===== config.mk =====
export PLATFORM = ihp-sg13g2
export DESIGN_NAME = aes256_stream_ctrl
export DESIGN_NICKNAME = d
export VERILOG_FILES = /design/src/rtl/aes256_ctrl_pkg.sv /design/src/rtl/aes256_ctrl_watchdog.sv /design/src/rtl/aes256_stream_ctrl.sv
export SDC_FILE = /design/constraint.sdc
export NUM_CORES = 1
export LEC_CHECK = 0
export ABC_AREA = 1
export BUFFER_PORTS_ARGS = -buffer_cell sg13g2_buf_2
export CORE_AREA = 24 24 365 368
export DETAILED_ROUTE_END_ITERATION = 8
export DIE_AREA = 0 0 389 392
export GPL_TIMING_DRIVEN = 0
export SYNTH_ARGS = -nofsm -noshare
export SYNTH_HDL_FRONTEND = slang
export SYNTH_HIERARCHICAL = 1
export SYNTH_SLANG_ARGS = --single-unit

===== constraint.sdc =====
create_clock -name clk -period 2.7 [get_ports clk]
set_input_delay 0.405 -clock clk [delete_from_list [all_inputs] [get_ports clk]]
set_output_delay 0.405 -clock clk [all_outputs]
set_load 0.1 [all_outputs]

===== src/rtl/aes256_ctrl_pkg.sv =====
// Shared types and sizes for the AES-256 stream controller.
package aes256_ctrl_pkg;

    localparam int AES_BLOCK_BYTES = 16;
    localparam int AES_KEY_W       = 256;
    localparam int AES_BLK_W       = 128;

    typedef enum logic [2:0] {
        IDLE      = 3'd0,
        KEY_START = 3'd1,
        KEY_WAIT  = 3'd2,
        READY     = 3'd3,
        ENC_REQ   = 3'd4,
        ENC_WAIT  = 3'd5,
        STREAM    = 3'd6,
        ERR       = 3'd7
    } state_t;

endpackage


===== src/rtl/aes256_ctrl_watchdog.sv =====
// Response watchdog: counts enabled cycles since the last clear and flags
// expiry on the cycle the count reaches TIMEOUT_CYCLES.
module aes256_ctrl_watchdog #(
    parameter int TIMEOUT_CYCLES = 1024
) (
    input  logic clk,
    input  logic rst,
    input  logic clear,
    input  logic enable,
    output logic expired
);

    localparam int WD_W = $clog2(TIMEOUT_CYCLES + 1);
    localparam logic [WD_W-1:0] LIMIT = WD_W'(TIMEOUT_CYCLES - 1);

    logic [WD_W-1:0] cnt_q, cnt_d;

    // Expiry depends only on registered state so the FSM can use it freely.
    assign expired = enable && (cnt_q == LIMIT);

    always_comb begin
        cnt_d = cnt_q;
        if (clear) begin
            cnt_d = '0;
        end else if (enable && !expired) begin
            cnt_d = cnt_q + 1'b1;
        end
    end

    always_ff @(posedge clk) begin
        if (!rst) begin
            cnt_q <= '0;
        end else begin
            cnt_q <= cnt_d;
        end
    end

endmodule


===== src/rtl/aes256_stream_ctrl.sv =====
// Sequences the AES-256 core: key load and expansion, per-block encryption
// request, byte forwarding, block counting and hang/protocol error flags.
module aes256_stream_ctrl
    import aes256_ctrl_pkg::*;
#(
    parameter int TIMEOUT_CYCLES = 1024,
    parameter int CNT_W          = 32
) (
    input  logic                 clk,
    input  logic                 rst,
    input  logic                 cfg_key_valid,
    input  logic [255:0]         cfg_key,
    output logic                 cfg_key_ready,
    input  logic                 blk_valid,
    input  logic [127:0]         blk_data,
    output logic                 blk_ready,
    output logic                 out_valid,
    output logic [7:0]           out_byte,
    output logic                 out_last,
    output logic                 core_key_expand_start,
    output logic [255:0]         core_master_key,
    input  logic                 core_key_ready,
    output logic                 core_next_val_req,
    output logic [127:0]         core_data_in,
    input  logic                 core_enc_done,
    input  logic                 core_next_val_ready,
    input  logic [7:0]           core_data_out,
    output logic                 busy,
    output logic [CNT_W-1:0]     blk_count,
    output logic                 err_timeout,
    output logic                 err_protocol
);

    localparam logic [3:0] LAST_BYTE = 4'(AES_BLOCK_BYTES - 1);

    state_t                 state_q, state_d;
    logic [AES_KEY_W-1:0]   key_q, key_d;
    logic [AES_BLK_W-1:0]   blk_q, blk_d;
    logic [3:0]             byte_cnt_q, byte_cnt_d;
    logic [CNT_W-1:0]       blk_count_q, blk_count_d;
    logic                   out_valid_q, out_valid_d;
    logic [7:0]             out_byte_q, out_byte_d;
    logic                   out_last_q, out_last_d;
    logic                   err_timeout_q, err_timeout_d;
    logic                   err_protocol_q, err_protocol_d;
    logic                   key_rdy_prev_q, key_rdy_prev_d;

    logic key_hs, blk_hs, key_rise, byte_take;
    logic wd_clear, wd_enable, wd_expired;

    assign cfg_key_ready = (state_q == IDLE) || (state_q == READY);
    assign blk_ready     = (state_q == READY) && !cfg_key_valid;
    assign key_hs        = cfg_key_valid && cfg_key_ready;
    assign blk_hs        = blk_valid && blk_ready;
    assign key_rise      = core_key_ready && !key_rdy_prev_q;
    assign wd_enable     = (state_q == KEY_WAIT) || (state_q == ENC_WAIT) || (state_q == STREAM);

    aes256_ctrl_watchdog #(.TIMEOUT_CYCLES(TIMEOUT_CYCLES)) u_watchdog (
        .clk     (clk),
        .rst     (rst),
        .clear   (wd_clear),
        .enable  (wd_enable),
        .expired (wd_expired)
    );

    // NOTE: every signal gets a default first, so no path through the case infers a latch.
    always_comb begin
        state_d        = state_q;
        key_d          = key_q;
        blk_d          = blk_q;
        byte_cnt_d     = byte_cnt_q;
        blk_count_d    = blk_count_q;
        out_valid_d    = 1'b0;
        out_byte_d     = out_byte_q;
        out_last_d     = 1'b0;
        err_timeout_d  = err_timeout_q;
        err_protocol_d = err_protocol_q;
        key_rdy_prev_d = core_key_ready;
        byte_take      = 1'b0;

        case (state_q)
            IDLE: if (key_hs) begin
                key_d   = cfg_key;
                state_d = KEY_START;
            end
            KEY_START: state_d = KEY_WAIT;
            KEY_WAIT: begin
                if (key_rise) begin
                    state_d = READY;
                end else if (wd_expired) begin
                    err_timeout_d = 1'b1;
                    state_d       = ERR;
                end
            end
            READY: begin
                if (key_hs) begin
                    key_d   = cfg_key;
                    state_d = KEY_START;
                end else if (blk_hs) begin
                    blk_d   = blk_data;
                    state_d = ENC_REQ;
                end
            end
            ENC_REQ: state_d = ENC_WAIT;
            ENC_WAIT: begin
                if (core_enc_done) begin
                    byte_cnt_d = '0;
                    state_d    = STREAM;
                end else if (wd_expired) begin
                    err_timeout_d = 1'b1;
                    state_d       = ERR;
                end
            end
            STREAM: begin
                // The last byte is on the output this cycle; READY follows it.
                if (out_last_q) begin
                    state_d = READY;
                end else if (core_next_val_ready) begin
                    byte_take   = 1'b1;
                    out_valid_d = 1'b1;
                    out_byte_d  = core_data_out;
                    byte_cnt_d  = byte_cnt_q + 1'b1;
                    if (byte_cnt_q == LAST_BYTE) begin
                        out_last_d  = 1'b1;
                        blk_count_d = blk_count_q + 1'b1;
                    end
                end else if (wd_expired) begin
                    err_timeout_d = 1'b1;
                    state_d       = ERR;
                end
            end
            ERR:     state_d = ERR;
            default: state_d = ERR;
        endcase

        if (core_next_val_ready && (state_q != STREAM)) begin
            err_protocol_d = 1'b1;
        end

        wd_clear = (state_d != state_q) || byte_take;
    end

    // NOTE: reset is synchronous, so it is tested inside the clocked block; the
    // key/data registers are reset as well because they drive visible ports.
    always_ff @(posedge clk) begin
        if (!rst) begin
            state_q        <= IDLE;
            key_q          <= '0;
            blk_q          <= '0;
            byte_cnt_q     <= '0;
            blk_count_q    <= '0;
            out_valid_q    <= 1'b0;
            out_byte_q     <= '0;
            out_last_q     <= 1'b0;
            err_timeout_q  <= 1'b0;
            err_protocol_q <= 1'b0;
            key_rdy_prev_q <= 1'b0;
        end else begin
            state_q        <= state_d;
            key_q          <= key_d;
            blk_q          <= blk_d;
            byte_cnt_q     <= byte_cnt_d;
            blk_count_q    <= blk_count_d;
            out_valid_q    <= out_valid_d;
            out_byte_q     <= out_byte_d;
            out_last_q     <= out_last_d;
            err_timeout_q  <= err_timeout_d;
            err_protocol_q <= err_protocol_d;
            key_rdy_prev_q <= key_rdy_prev_d;
        end
    end

    assign core_key_expand_start = (state_q == KEY_START);
    assign core_next_val_req     = (state_q == ENC_REQ);
    assign core_master_key       = key_q;
    assign core_data_in          = blk_q;
    assign busy                  = !((state_q == IDLE) || (state_q == READY) || (state_q == ERR));
    assign out_valid             = out_valid_q;
    assign out_byte              = out_byte_q;
    assign out_last              = out_last_q;
    assign blk_count             = blk_count_q;
    assign err_timeout           = err_timeout_q;
    assign err_protocol          = err_protocol_q;

endmodule

== Word level (Yosys, flattened, before mapping) ==
Cells that the tools add are included.

* Input port bits: 399
* Logic and storage cells: 88
* Memories kept: 0
* Flip-flop bits (word level): 447
* Bits in latches: 0
* RAM bits: 0
* Memory bits (read-only): 0

* Shift operators: 0
* Order comparisons: 0
* Reduce and logical (&&, ||, !) cells: 28
* Bitwise logic cells: 5
* Mux-type cells: 23
* Equal/unequal tests: 17
* Divide/modulo/power cells: 0
* Add/subtract/negate cells: 3
* Multipliers: 0

{| class="wikitable"
|+ Operators by type and width
! cell !! number
|-
| adder 32 x 1 -> 32 bit, second input constant || 1
|-
| 2-to-1 mux 3 bit || 8
|-
| one-hot mux 3 bit (8 select lines) || 1
|-
| equality test 3 bit, second input constant || 4
|-
| 2-to-1 mux 4 bit || 3
|-
| inequality test 2 bit, second input constant || 6
|-
| adder 11 x 1 -> 11 bit, second input constant || 1
|-
| equality test 11 x 10 -> 1 bit, second input constant || 1
|-
| 2-to-1 mux 1 bit || 9
|-
| one-hot mux 4 bit (2 select lines) || 1
|-
| AND reduction 4 bit || 2
|-
| logical AND 1 bit || 7
|-
| equality test 3 x 2 -> 1 bit, second input constant || 2
|-
| AND reduction 3 bit || 2
|-
| logical OR 1 bit || 5
|-
| inverter 1 bit || 5
|-
| AND reduction 5 bit || 1
|-
| adder 4 x 1 -> 4 bit, second input constant || 1
|-
| equality test 4 bit, second input constant || 1
|-
| zero test 1 bit || 4
|-
| OR reduction 2 bit || 2
|-
| OR reduction 4 bit || 1
|-
| equality test 3 x 1 -> 1 bit, second input constant || 1
|-
| zero test 3 bit || 1
|-
| 6 further kinds || 6
|}

== Logic depth before layout (Yosys ltp) ==
Gate-level depths: netlist of the first run.

* Depth in word-level cells: 11
* Depth in mapped cells: 17

== Modules after synthesis ==
The synthesis of the first run kept the hierarchy.

{| class="wikitable"
|+ Modules (own cells, without submodules)
! module !! instances !! cells each !! area an instance (µm²)
|-
| aes256_stream_ctrl || 1 || 1973 || 33472.0
|-
| aes256_ctrl_watchdog || 1 || 86 || 1161.2
|}

== Worst setup path before layout of the first run ==
Ideal clock, no wire load.

* Path type: register to output
* Start: register state_q[0]
* End: output busy
* Stages on the path, launching flop included: 6
* Slack: 0.157 ns
* Arrival: 2.138 ns
* Path through: dfrbpq_1 -> inv_4 -> nand2_2 -> inv_1 -> nor3_1 -> nor2b_1

* Cells in the longest elaborated chain, start to end: 4

{| class="wikitable"
|+ Ends and longest elaborated chain
! what !! RTL line !! source
|-
| start: declaration || aes256_stream_ctrl.sv:36 || <nowiki>state_t state_q, state_d;</nowiki>
|-
| start signal: assignment || aes256_stream_ctrl.sv:159 || <nowiki>state_q <= state_d;</nowiki>
|-
| equality test 3 x 2 -> 1 bit / zero test 3 bit (equally long branches) || n/a ||
|-
| logical OR 1 bit (*) || n/a ||
|-
| via cfg_key_ready || aes256_stream_ctrl.sv:13 || <nowiki>output logic cfg_key_ready,</nowiki>
|-
| logical OR 1 bit (*) || aes256_stream_ctrl.sv:177 || <nowiki>assign busy = !((state_q == IDLE) || (state_q == READY) || (state_q == ERR));</nowiki>
|-
| zero test 1 bit (*) || aes256_stream_ctrl.sv:177 ||
|-
| end: declaration || aes256_stream_ctrl.sv:28 || <nowiki>output logic busy,</nowiki>
|}

The timed path passes the listed nets; every way through them passes the cells marked *.

== Final worst setup path of the first run ==
* Start: register state_q[0]
* End: register u_watchdog.cnt_q[8]

* Cells in the longest elaborated chain, start to end: 11

{| class="wikitable"
|+ Ends and longest elaborated chain
! what !! RTL line !! source
|-
| equality test 3 x 2 -> 1 bit / equality test 3 bit (equally long branches) || aes256_stream_ctrl.sv:56 || <nowiki>assign wd_enable = (state_q == KEY_WAIT) || (state_q == ENC_WAIT) || (state_q == STREAM);</nowiki>
|-
| logical OR 1 bit || aes256_stream_ctrl.sv:56 ||
|-
| logical OR 1 bit (*) || aes256_stream_ctrl.sv:56 ||
|-
| via wd_enable || aes256_stream_ctrl.sv:49 || <nowiki>logic wd_clear, wd_enable, wd_expired;</nowiki>
|-
| logical AND 1 bit (*) || aes256_ctrl_watchdog.sv:19 || <nowiki>assign expired = enable && (cnt_q == LIMIT);</nowiki>
|-
| via wd_expired || aes256_stream_ctrl.sv:49 ||
|-
| 2-to-1 mux 3 bit (*) || aes256_stream_ctrl.sv:90, aes256_stream_ctrl.sv:109, aes256_stream_ctrl.sv:127 ||
|-
| 2-to-1 mux 3 bit || aes256_stream_ctrl.sv:118 || <nowiki>end else if (core_next_val_ready) begin</nowiki>
|-
| 2-to-1 mux 3 bit || aes256_stream_ctrl.sv:116 || <nowiki>if (out_last_q) begin</nowiki>
|-
| one-hot mux 3 bit (8 select lines) (*) || aes256_stream_ctrl.sv:81 || <nowiki>case (state_q)</nowiki>
|-
| inequality test 3 bit (*) || aes256_stream_ctrl.sv:140 || <nowiki>wd_clear = (state_d != state_q) || byte_take;</nowiki>
|-
| logical OR 1 bit (*) || aes256_stream_ctrl.sv:140 ||
|-
| via wd_clear || aes256_stream_ctrl.sv:49 ||
|-
| OR reduction 2 bit (no source line) (*) || n/a ||
|-
| end signal: assignment || aes256_ctrl_watchdog.sv:34 || <nowiki>cnt_q <= cnt_d;</nowiki>
|-
| end: declaration || aes256_ctrl_watchdog.sv:16 || <nowiki>logic [WD_W-1:0] cnt_q, cnt_d;</nowiki>
|}

Marks and branches as above.
A chain may end at the register's enable or synchronous reset.

==> results.md, run 1 <==
- Final critical-path required period: 2.40 ns
- Dominant register cell in the synthesized netlist: sg13g2_dfrbpq_1
- Top cells by area in the synthesized netlist: sg13g2_dfrbpq_1 (63%), sg13g2_a21oi_1 (11%), sg13g2_o21ai_1 (10%)
- Global placer's final weighted congestion: 0.642
- Ports: 832
- Final hold slack: 0.269 ns
- Cts bufs inserted: 65
- Max Root-Sink Buffers: 3
- Reg2Reg Launch Point: state_q[0]
- Postcts setup bufs: 0
- Tightest slew margin relative to the limit: 0.860
- Critical path's top delay family: simple AND/OR/NAND/NOR gates
- Post-detailed-route DRC marker count: 0
- Status: finished clean
- Most common cell on crit path: sg13g2_inv_1
- Worst IR drop on VDD: 0.00502 V
- Maximum clock frequency: 417 MHz
- Classification of the worst setup path: reg2reg
- Flop and latch count out of synthesis: 447
- Stage delay of the slowest cell on the critical path: 0.25 ns
- Clock Sink Count: 447
- Biggest area consumer among synthesized cells: sg13g2_dfrbpq_1
- Yosys warning count: 4
- Slowest stage cell, crit path: sg13g2_nor2b_1
- Portion of the clock cycle consumed by the worst path in the final layout: 0.888
- Clock-pin slew on the worst setup and hold paths: 0.03 ns
- Largest net degree at the start of global routing: 9
- Skew-Pair Late Insertion Delay: 0.30 ns
- Post-route setup TNS: 0 ns
- Avg Cell Area, Syn: 16.8 sq um
- Via count of the routed design: 18500
- Tap cells: 0
- Hold Startpoint: core_data_out[1]
- Synthesized area: 0.0346 sq mm
- Sequential cell area fraction in the yosys report: 0.632
- Routed via count divided by cell count: 5.22
- Antenna fix cells: 0
- Worst Hold Class: in2reg
- Worst path setup slack after routing: 0.302 ns
- Count of buffer and inverter cells on the critical path: 8
- Number of max-fanout violations in the final report: 0
- Root Buffer: sg13g2_buf_16
- Global route total overflow: 0
- Clock skew: 0.00893 ns
- Count of final setup violators: 0
- Cells along the critical path: inv_4 -> nor2_1 -> inv_1 -> nor2_1 -> nor2_1 -> inv_1 -> buf_1 -> buf_1 -> inv_1 -> nor2_1 -> inv_1 -> a21oi_1 -> a21oi_1 -> a21oi_1 -> nand3b_1 -> nor2b_1 -> inv_1 -> nor3_1
- Final number of hold-violating endpoints: 0
- Standard cell core area: 0.116 sq mm
- Clock tree from TritonCTS: done
- Crit path capture type: register
- Post-place setup slack: 0.294 ns
- RSZ-0062 raised after global routing: no
- Antenna-violating nets left: 0
- Max cap viols: 0
- Lkg Pwr: 4410 nW
- Die area: 0.152 sq mm
- Layout net count: 3936
- Die extent in x: 389 um
- Standard-cell row count: 90
- H-tree lvl count: 3
- Origin of the worst setup path: state_q[0]
- Ranking of synthesized cells by instance count: sg13g2_dfrbpq_1 (447), sg13g2_inv_1 (441), sg13g2_a21oi_1 (416)
- Global-route wire length before repair: 167000 um
- Final Total Pwr: 18.1 mW
- Final WL: 123000 um
- # resized after CTS: 0
- Aggregate global-route resource usage: 0.101
- Required time at the endpoint of the critical path: 2.85 ns
- Worst slew pin tran: 0.351 ns
- CTS hold repair buffers: 0
- Fill cell total of the finished layout: 7235
- Router iterations before antenna repair: 5
- Highest fanout seen on the critical path: 8
- Layout cell share with drive strength beyond 1: 0.258
- Buffers added on ports: 831
- Most frequent cell after synthesis: sg13g2_dfrbpq_1
- Initial standard-cell utilization of the core: 0.299
- Syn-to-layout area delta: 42.5%
- Total count of max-transition violations in the final report: 0
- Share of the synthesized area in the top cell type: 0.632
- Total power density per cell area: 367 mW/mm^2
- Half-perimeter wire length of the detailed placement result: 106000 um
- Post-route cell area: 0.0493 sq mm
- Number of global-route vias before repair: 18800
- Average routed wire per standard cell: 34.7 um
- Number of antenna violations at the first check in global routing: 3
- Number of instances in the synthesized netlist: 2059
- Area after detailed placement: 0.0464 sq mm
- First DRT Iteration DRCs: 1112
- Arrival time of the worst setup path: 2.55 ns
- Number of distinct library cells after synthesis: 29
- Height of the die: 392 um
- CP startpoint kind: register
worst register-to-register path: stages (launching register included):
cell and delay, ns:
sg13g2_dfrbpq_1 0.23, sg13g2_inv_4 0.06, sg13g2_nor2_1 0.10, sg13g2_inv_1 0.08, sg13g2_nor2_1 0.10, sg13g2_nor2_1 0.05
sg13g2_inv_1 0.07, sg13g2_buf_1 0.11, sg13g2_buf_1 0.16, sg13g2_inv_1 0.09, sg13g2_nor2_1 0.15, sg13g2_inv_1 0.08
sg13g2_a21oi_1 0.11, sg13g2_a21oi_1 0.07, sg13g2_a21oi_1 0.09, sg13g2_nand3b_1 0.10, sg13g2_nor2b_1 0.25, sg13g2_inv_1 0.21
sg13g2_nor3_1 0.14
per-layer routing:
layer | track usage | wire, um
Metal4 | 0.00241 | 3640
Metal5 | 0 | 43
Metal3 | 0.177 | 59200
Metal2 | 0.230 | 59800
worst paths after layout:
check	endpoint	slack, ns	cells past startpoint
hold reg to reg	core_master_key[164]	0.28	2
setup reg to reg	u_watchdog/cnt_q[8]	0.30	18
hold / removal	out_byte[1]	0.27	3
setup / recovery	u_watchdog/cnt_q[8]	0.30	18
power by group:
part	total [mW]	switching, mW	internal, mW
combinational	2.98	2.37	0.608
sequential	9.65	0.138	9.51
clock	5.47	1.97	3.50
total	18.1	4.48	13.6
through the flow:
| stage | cells | util |
|---|---|---|
| 5_1_grt | 3536 | 0.426 |
| 2_1_floorplan | 2504 | - |
| 3_3_place_gp | 3335 | 0.392 |
| 3_5_place_dp | 3470 | 0.400 |
| 6_report | 3536 | 0.426 |
| 4_1_cts | 3536 | 0.426 |
logic make-up after synthesis:
family | count (synthesis) | synth area share
and+or+nand+nor | 204 | 0.0508
xor gates and xnor gates | 3 | 0.00126
AOI/OAI and AO/OA | 819 | 0.215
other | 2 | 0.000419
buffers and inverters | 584 | 0.100
DFF | 447 | 0.632
registers in the layout, summed over array words and instances (netlist names):
signal / cells
err_protocol: 1
out_byte: 8
core_master_key: 256
state_q: 3
u_watchdog/cnt_q: 11
core_data_in: 128
out_last: 1
byte_cnt_q: 4
key_rdy_prev_q: 1
err_timeout: 1
out_valid: 1
blk_count: 32
layout make-up:
class	instances	area, sq um	area share
sequential	447	21900	0.444
multi-input combinational	1026	9250	0.187
timing repair buffer	966	8520	0.173
tie	447	3240	0.0658
clock buffer	65	2950	0.0598
inverter	442	2410	0.0489
buffer	142	1060	0.0216
clock inverter	1	5.44	0.000110
cell usage in the layout (no fill, tap or decap), types with 2 or more instances in the layout:
master             n
sg13g2_o21ai_1   399
sg13g2_tiehi     447
sg13g2_a21oi_1   416
sg13g2_buf_2     832
sg13g2_buf_1     273
sg13g2_nand3b_1    4
sg13g2_nand4_1     4
sg13g2_a22oi_1     2
sg13g2_inv_1     442
sg13g2_nand3_1    14
sg13g2_nand2_2     4
sg13g2_nor4_1      2
sg13g2_nor3_2      7
sg13g2_nor2_2      2
sg13g2_nor2_1     62
sg13g2_nand2_1    44
sg13g2_nand2b_1    2
sg13g2_buf_4       2
sg13g2_nor3_1     39
sg13g2_dfrbpq_1  447
sg13g2_and3_1      4
sg13g2_nor2b_1    15
sg13g2_xnor2_1     2
sg13g2_buf_16     65
Power figures use the tool's default switching activity.
==> inputs of run 2 (changes only) <==
--- a/config.mk
+++ b/config.mk
@@ -7,9 +7,9 @@
 export LEC_CHECK = 0
 export ABC_AREA = 1
 export BUFFER_PORTS_ARGS = -buffer_cell sg13g2_buf_2
-export CORE_AREA = 24 24 365 368
+export CORE_AREA = 24 24 360 363
 export DETAILED_ROUTE_END_ITERATION = 8
-export DIE_AREA = 0 0 389 392
+export DIE_AREA = 0 0 384 387
 export GPL_TIMING_DRIVEN = 0
 export SYNTH_ARGS = -nofsm -noshare
 export SYNTH_HDL_FRONTEND = slang
==> run 2 against run 1 <==
Largest cell class unchanged. Sequential share of layout area did not move. Register-to-register slack barely moved. Non-clock buffer count did not move. Critical path type unchanged. Highest routed layer unchanged.
==> results.md, run 2 (synthesis results as in run 1) <==
- Final hold slack: 0.269 ns (about the same)
- Root Buffer: sg13g2_buf_16 (unchanged)
- Routed via count divided by cell count: 5.26 (was 5.22)
- CP startpoint kind: register (unchanged)
- Hold Crit Depth: 3 (unchanged)
- Lkg Pwr: 4250 nW (was 4410 nW)
- Height of the die: 387 um (was 392 um)
- Maximum clock frequency: 418 MHz (was 417 MHz)
- Die extent in x: 384 um (was 389 um)
- Initial standard-cell utilization of the core: 0.306 (was 0.299)
- Antenna-violating nets left: 0 (unchanged)
- Antenna fix cells: 0 (unchanged)
- Final number of hold-violating endpoints: 0 (unchanged)
- Highest fanout seen on the critical path: 8 (unchanged)
- Standard cell core area: 0.113 sq mm (was 0.116 sq mm)
- Total count of max-transition violations in the final report: 0 (unchanged)
- Global-route wire length before repair: 166000 um (was 167000 um)
- Post-detailed-route DRC marker count: 0 (unchanged)
- Die area: 0.149 sq mm (was 0.152 sq mm)
- Reg2Reg Launch Point: state_q[0] (unchanged)
- Postcts setup bufs: 0 (unchanged)
- Clock tree from TritonCTS: done (unchanged)
- Worst Hold Class: in2reg (unchanged)
- Cell Count, Final, Fillers Out: 3536 (unchanged)
- Clock skew: 0.00907 ns (was 0.00893 ns)
- Clock Sink Count: 447 (unchanged)
- Layout net count: 3936 (unchanged)
- Router iterations before antenna repair: 5 (unchanged)
- Most common cell on crit path: sg13g2_inv_1 (unchanged)
- First DRT Iteration DRCs: 1180 (was 1112)
- Most common cell after layout, fill and taps aside: sg13g2_buf_2 (unchanged)
- RSZ-0062 raised after global routing: no (unchanged)
- Area of the multi-input gates: 0.00925 sq mm (unchanged)
- Clock-pin slew on the worst setup and hold paths: 0.03 ns (about the same)
- Crit path capture type: register (unchanged)
- Status: finished clean (unchanged)
- # resized after CTS: 0 (unchanged)
- Cts bufs inserted: 65 (unchanged)
- Most used cells in the layout excluding fill and tap cells: sg13g2_buf_2 (832), sg13g2_dfrbpq_1 (447), sg13g2_tiehi (447) (unchanged)
- Portion of the clock cycle consumed by the worst path in the final layout: 0.885 (was 0.888)
- Half-perimeter wire length of the detailed placement result: 106000 um (about the same)
- Standard-cell row count: 89 (was 90)
- Layout cell share with drive strength beyond 1: 0.258 (unchanged)
- Slowest stage cell, crit path: sg13g2_nor2b_1 (unchanged)
- Syn-to-layout area delta: 42.5% (unchanged)
- Buffers added on ports: 831 (unchanged)
- Placed cell count: 3470 (unchanged)
- Largest net degree at the start of global routing: 9 (unchanged)
- Max Root-Sink Buffers: 3 (unchanged)
- Arrival time of the worst setup path: 2.54 ns (was 2.55 ns)
- Number of global-route vias before repair: 19100 (was 18800)
- Average routed wire per standard cell: 34.8 um (was 34.7 um)
- Number of antenna violations at the first check in global routing: 4 (was 3)
- Via count of the routed design: 18600 (was 18500)
- Skew-Pair Late Insertion Delay: 0.30 ns (about the same)
- Classification of the worst setup path: reg2reg (unchanged)
- Hold Path End: key_rdy_prev_q (was out_byte[1])
- Total power density per cell area: 367 mW/mm^2 (about the same)
- Final critical-path required period: 2.39 ns (was 2.40 ns)
- Post-route setup TNS: 0 ns (unchanged)
- Hold Startpoint: core_key_ready (was core_data_out[1])
- Required time at the endpoint of the critical path: 2.85 ns (about the same)
- Worst IR drop on VDD: 0.00940 V (was 0.00502 V)
- Stage delay of the slowest cell on the critical path: 0.24 ns (was 0.25 ns)
- Cells along the critical path: inv_4 -> nor2_1 -> inv_1 -> nor2_1 -> nor2_1 -> inv_1 -> buf_1 -> buf_1 -> inv_1 -> nor2_1 -> inv_1 -> a21oi_1 -> a21oi_1 -> a21oi_1 -> nand3b_1 -> nor2b_1 -> inv_1 -> nor3_1 (unchanged)
- FF/Latch Area: 0.0219 sq mm (unchanged)
- CTS hold repair buffers: 0 (unchanged)
- Count of final setup violators: 0 (unchanged)
- Slack of the worst reg-to-reg path: 0.31 ns (was 0.30 ns)
- Max cap viols: 0 (unchanged)
- Final WL: 123000 um (about the same)
- RR Endpoint: u_watchdog/cnt_q[8] (unchanged)
- Tap cells: 0 (unchanged)
- Ports: 832 (unchanged)
- Global placer's final weighted congestion: 0.654 (was 0.642)
- Global route total overflow: 0 (unchanged)
- Worst slew pin tran: 0.362 ns (was 0.351 ns)
- Flip-flop count of the largest register, all copies and words added: 256 (unchanged)
- Path depth of the worst reg2reg path: 18 (unchanged)
- Number of max-fanout violations in the final report: 0 (unchanged)
- Tightest slew margin relative to the limit: 0.856 (was 0.860)
- H-tree lvl count: 3 (unchanged)
- Fill cell total of the finished layout: 6947 (was 7235)
- Aggregate global-route resource usage: 0.104 (was 0.101)
-- run 2: cell counts in the layout (fill, tap and decap cells not counted) --
No cell type changed its count.
-- run 2: worst max-delay path by stage --
stage,end,from
after floorplan,busy,state_q[0]
after global placement,u_watchdog/cnt_q[8],state_q[0]
after detailed placement,core_data_in[126],cfg_key_valid
after CTS,u_watchdog/cnt_q[8],state_q[0]
after global routing,u_watchdog/cnt_q[8],state_q[0]
final,u_watchdog/cnt_q[8],state_q[0]
-- run 2: metal layers --
layer	GRT usage	routed length, um	vias up
Metal1	-	-	9528
Metal2	0.241	60800	8626
Metal3	0.179	58700	424
Metal4	0.00205	3340	14
Metal5	0	152	-
-- run 2: through the flow --
step / utilization / worst slack, ns / instance area, sq um / power, mW
after global placement: 0.402 / 0.442 / 45400 / 12.6
after floorplan: - / 0.157 / 37900 / 11.7
after CTS: 0.436 / 0.272 / 49300 / 18.2
final: 0.436 / 0.310 / 49300 / 18.1
after detailed placement: 0.410 / 0.263 / 46400 / 12.7
after global routing: 0.436 / 0.0168 / 49300 / 18.6
-- run 2: worst max-delay path: cells and delay by family, from the launching register on --
family,cells,cell delay (ns)
flip-flops,1,0.23
AND/OR/NAND/NOR,7,0.87
AO/OA/AOI/OAI,3,0.27
buffers and inverters,8,0.87
-- run 2: layout make-up --
cell class,instances,area share
Clock inverter,1,0.000110
Inverter,442,0.0489
Multi-Input combinational cell,1026,0.187
Buffer,142,0.0216
Tie cell,447,0.0658
Timing Repair Buffer,966,0.173
Sequential cell,447,0.444
Clock buffer,65,0.0598
-- run 2: power breakdown --
group / total (mW) / internal, mW / switching, mW
Combinational: 2.99 / 0.608 / 2.38
Sequential: 9.66 / 9.51 / 0.143
Clock: 5.48 / 3.50 / 1.98
==> inputs of run 3 (changes only) <==
--- a/config.mk
+++ b/config.mk
@@ -11,6 +11,7 @@
 export DETAILED_ROUTE_END_ITERATION = 8
 export DIE_AREA = 0 0 384 387
 export GPL_TIMING_DRIVEN = 0
+export PLACE_DENSITY = 0.64
 export SYNTH_ARGS = -nofsm -noshare
 export SYNTH_HDL_FRONTEND = slang
 export SYNTH_HIERARCHICAL = 1
==> constraint.sdc (replaced) <==
create_clock -name clk -period 2.4 [get_ports clk]
set_input_delay 0.36 -clock clk [delete_from_list [all_inputs] [get_ports clk]]
set_output_delay 0.36 -clock clk [all_outputs]
set_load 0.1 [all_outputs]
==> run 3 against run 2 <==
Power rose by 12%. Cell count up 0.11%. Clock skew fell by 0.0028 ns. Die area unchanged. Combinational power increased by 12%. Sequential power rose by 13%. Utilization about the same. Clock-buffer cell count unchanged. First-iteration DRC count up 14%. Largest cell class unchanged.
==> results.md, run 3 (synthesis results as in run 1) <==
- Status: finished clean (unchanged)
- Initial standard-cell utilization of the core: 0.306 (unchanged)
- Maximum clock frequency: 481 MHz (was 418 MHz)
- Clock skew: 0.00628 ns (was 0.00907 ns)
- Total count of max-transition violations in the final report: 0 (unchanged)
- Classification of the worst setup path: reg2reg (unchanged)
- Final number of hold-violating endpoints: 0 (unchanged)
- Most used cells in the layout excluding fill and tap cells: sg13g2_buf_2 (833), sg13g2_dfrbpq_1 (447), sg13g2_tiehi (447) (was sg13g2_buf_2 (832), sg13g2_dfrbpq_1 (447), sg13g2_tiehi (447))
- H-tree lvl count: 3 (unchanged)
- Die extent in x: 384 um (unchanged)
- Ports: 832 (unchanged)
- CP startpoint kind: register (unchanged)
- Number of max-fanout violations in the final report: 0 (unchanged)
- Standard cell core area: 0.113 sq mm (unchanged)
- Worst slew pin tran: 0.343 ns (was 0.362 ns)
- RR Endpoint: u_watchdog/cnt_q[9] (was u_watchdog/cnt_q[8])
- Half-perimeter wire length of the detailed placement result: 105000 um (was 106000 um)
- Via count of the routed design: 18500 (was 18600)
- RSZ-0062 raised after global routing: no (unchanged)
- Hold Startpoint: core_key_ready (unchanged)
- Clock tree from TritonCTS: done (unchanged)
- Lkg Pwr: 4230 nW (was 4250 nW)
- Syn-to-layout area delta: 42.6% (was 42.5%)
- Height of the die: 387 um (unchanged)
- Post-detailed-route DRC marker count: 0 (unchanged)
- Crit path capture type: register (unchanged)
- Max Root-Sink Buffers: 3 (unchanged)
- Count of buffer and inverter cells on the critical path: 8 (unchanged)
- Final WL: 122000 um (was 123000 um)
- Total power density per cell area: 412 mW/mm^2 (was 367 mW/mm^2)
- Required time at the endpoint of the critical path: 2.56 ns (was 2.85 ns)
- Clock-pin slew on the worst setup and hold paths: 0.03 ns (about the same)
- Worst IR drop on VDD: 0.00674 V (was 0.00940 V)
- Path depth of the worst reg2reg path: 18 (unchanged)
- Metal3 demand-to-capacity share in global routing: 0.179 (about the same)
- Hold Path End: key_rdy_prev_q (unchanged)
- First DRT Iteration DRCs: 1340 (was 1180)
- Global-route wire length before repair: 165000 um (was 166000 um)
- Max cap viols: 0 (unchanged)
- Tap cells: 0 (unchanged)
- Hold Crit Depth: 3 (unchanged)
- Portion of the clock cycle consumed by the worst path in the final layout: 0.867 (was 0.885)
- Metal2 Track Usage GR: 0.238 (was 0.241)
- Count of final setup violators: 0 (unchanged)
- Antenna fix cells: 0 (unchanged)
- Number of global-route vias before repair: 18900 (was 19100)
- Final critical-path required period: 2.08 ns (was 2.39 ns)
- Reg2Reg Launch Point: state_q[0] (unchanged)
- Layer with the highest usage: Metal2 (unchanged)
- Stage delay of the slowest cell on the critical path: 0.22 ns (was 0.24 ns)
- Layout net count: 3940 (was 3936)
- Skew-Pair Late Insertion Delay: 0.30 ns (about the same)
- Layout cell share with drive strength beyond 1: 0.260 (was 0.258)
- Arrival time of the worst setup path: 2.24 ns (was 2.54 ns)
- Slack of the worst reg-to-reg path: 0.32 ns (was 0.31 ns)
- Standard-cell row count: 89 (unchanged)
- Average routed wire per standard cell: 34.6 um (was 34.8 um)
- Cts bufs inserted: 65 (unchanged)
- Number of antenna violations at the first check in global routing: 1 (was 4)
- Router iterations before antenna repair: 5 (unchanged)
- Global placer's final weighted congestion: 0.657 (was 0.654)
- Final hold slack: 0.229 ns (was 0.269 ns)
- Cells along the critical path: inv_4 -> nor2_1 -> inv_1 -> nor2_1 -> nor2_1 -> inv_1 -> buf_1 -> buf_2 -> inv_1 -> nor2_2 -> inv_1 -> a21oi_1 -> a21oi_1 -> a21oi_1 -> nand3b_1 -> nor2b_2 -> inv_2 -> nor3_1 (was inv_4 -> nor2_1 -> inv_1 -> nor2_1 -> nor2_1 -> inv_1 -> buf_1 -> buf_1 -> inv_1 -> nor2_1 -> inv_1 -> a21oi_1 -> a21oi_1 -> a21oi_1 -> nand3b_1 -> nor2b_1 -> inv_1 -> nor3_1)
- Global-route Metal4 utilization: 0.00148 (was 0.00205)
- Slowest stage cell, crit path: sg13g2_dfrbpq_1 (was sg13g2_nor2b_1)
- Routed via count divided by cell count: 5.23 (was 5.26)
- Buffers added on ports: 831 (unchanged)
- Die area: 0.149 sq mm (unchanged)
- Global route total overflow: 0 (unchanged)
- Critical path's top delay family: simple AND/OR/NAND/NOR gates (unchanged)
- Root Buffer: sg13g2_buf_16 (unchanged)
- Highest fanout seen on the critical path: 8 (unchanged)
- Post-route core utilization: 0.437 (was 0.436)
- Clock Sink Count: 447 (unchanged)
- Antenna-violating nets left: 0 (unchanged)
- Worst Hold Class: in2reg (unchanged)
- Largest net degree at the start of global routing: 9 (unchanged)
- Flip-flop count of the largest register, all copies and words added: 256 (unchanged)
- Aggregate global-route resource usage: 0.103 (was 0.104)
- Most common cell on crit path: sg13g2_inv_1 (unchanged)
- Tightest slew margin relative to the limit: 0.863 (was 0.856)
- Fill cell total of the finished layout: 7003 (was 6947)
- CTS hold repair buffers: 0 (unchanged)
- Most common cell after layout, fill and taps aside: sg13g2_buf_2 (unchanged)
-- run 3: cell types whose count changed in the layout (fill, tap and decap cells not counted), sizes merged --
| cell | delta |
|---|---|
| buf | +4 |
-- run 3: cell type report --
| type | count | area [sq um] | share of cell area |
|---|---|---|---|
| clock buffer | 65 | 2950 | 0.0597 |
| inverter | 442 | 2410 | 0.0489 |
| timing repair buffer | 970 | 8550 | 0.173 |
| multi-input combinational | 1026 | 9260 | 0.188 |
| tie | 447 | 3240 | 0.0657 |
| sequential | 447 | 21900 | 0.443 |
| buffer | 142 | 1060 | 0.0215 |
| clock inverter | 1 | 5.44 | 0.000110 |
-- run 3: power by group --
part           switching [mW]  internal (mW)  total, mW
combinational            2.67          0.688       3.35
sequential              0.158           10.7       10.9
clock                    2.21           3.94       6.15
-- run 3: how the worst max path moves through the flow --
stage	start	endpoint	slack, ns	depth (start not counted)
after floorplan	cfg_key_valid	u_watchdog/cnt_q[8]	0.38	8
after global placement	state_q[0]	u_watchdog/cnt_q[8]	0.04	17
after detailed placement	state_q[0]	u_watchdog/cnt_q[8]	-0.03	18
after CTS	state_q[0]	u_watchdog/cnt_q[8]	0.08	18
after global routing	state_q[0]	u_watchdog/cnt_q[9]	0.05	18
final	state_q[0]	u_watchdog/cnt_q[9]	0.32	18
-- run 3: routing by layer --
metal	wire length, um	vias up
Metal5	72	-
Metal4	3820	8
Metal3	58900	437
Metal2	59600	8516
Metal1	-	9556
-- run 3: metrics by stage --
| step | total power [mW] | setup TNS (ns) | std cells | cell area, sq um | setup slack [ns] |
|---|---|---|---|---|---|
| floorplan | 13.2 | 0 | 2504 | 37900 | 0.375 |
| global placement | 14.2 | 0 | 3335 | 45400 | 0.0423 |
| detailed placement | 14.3 | -0.0771 | 3470 | 46400 | -0.0333 |
| CTS | 20.4 | 0 | 3536 | 49300 | 0.0757 |
| global route | 20.9 | 0 | 3540 | 49400 | 0.0500 |
| finish | 20.4 | 0 | 3540 | 49400 | 0.319 |
-- run 3: timing repair --
item,4_1_cts,5_1_grt
setup buffers,0,4
pin swaps,0,0
endpoints found under the setup margin,6,11
gates cloned,0,0
resized for setup,1,3
-- run 3: tightest hold or removal path: cells and delay by family --
family | cells | cell delay, ns
buffers and inverters | 2 | 0.10
and+or+nand+nor | 1 | 0.03
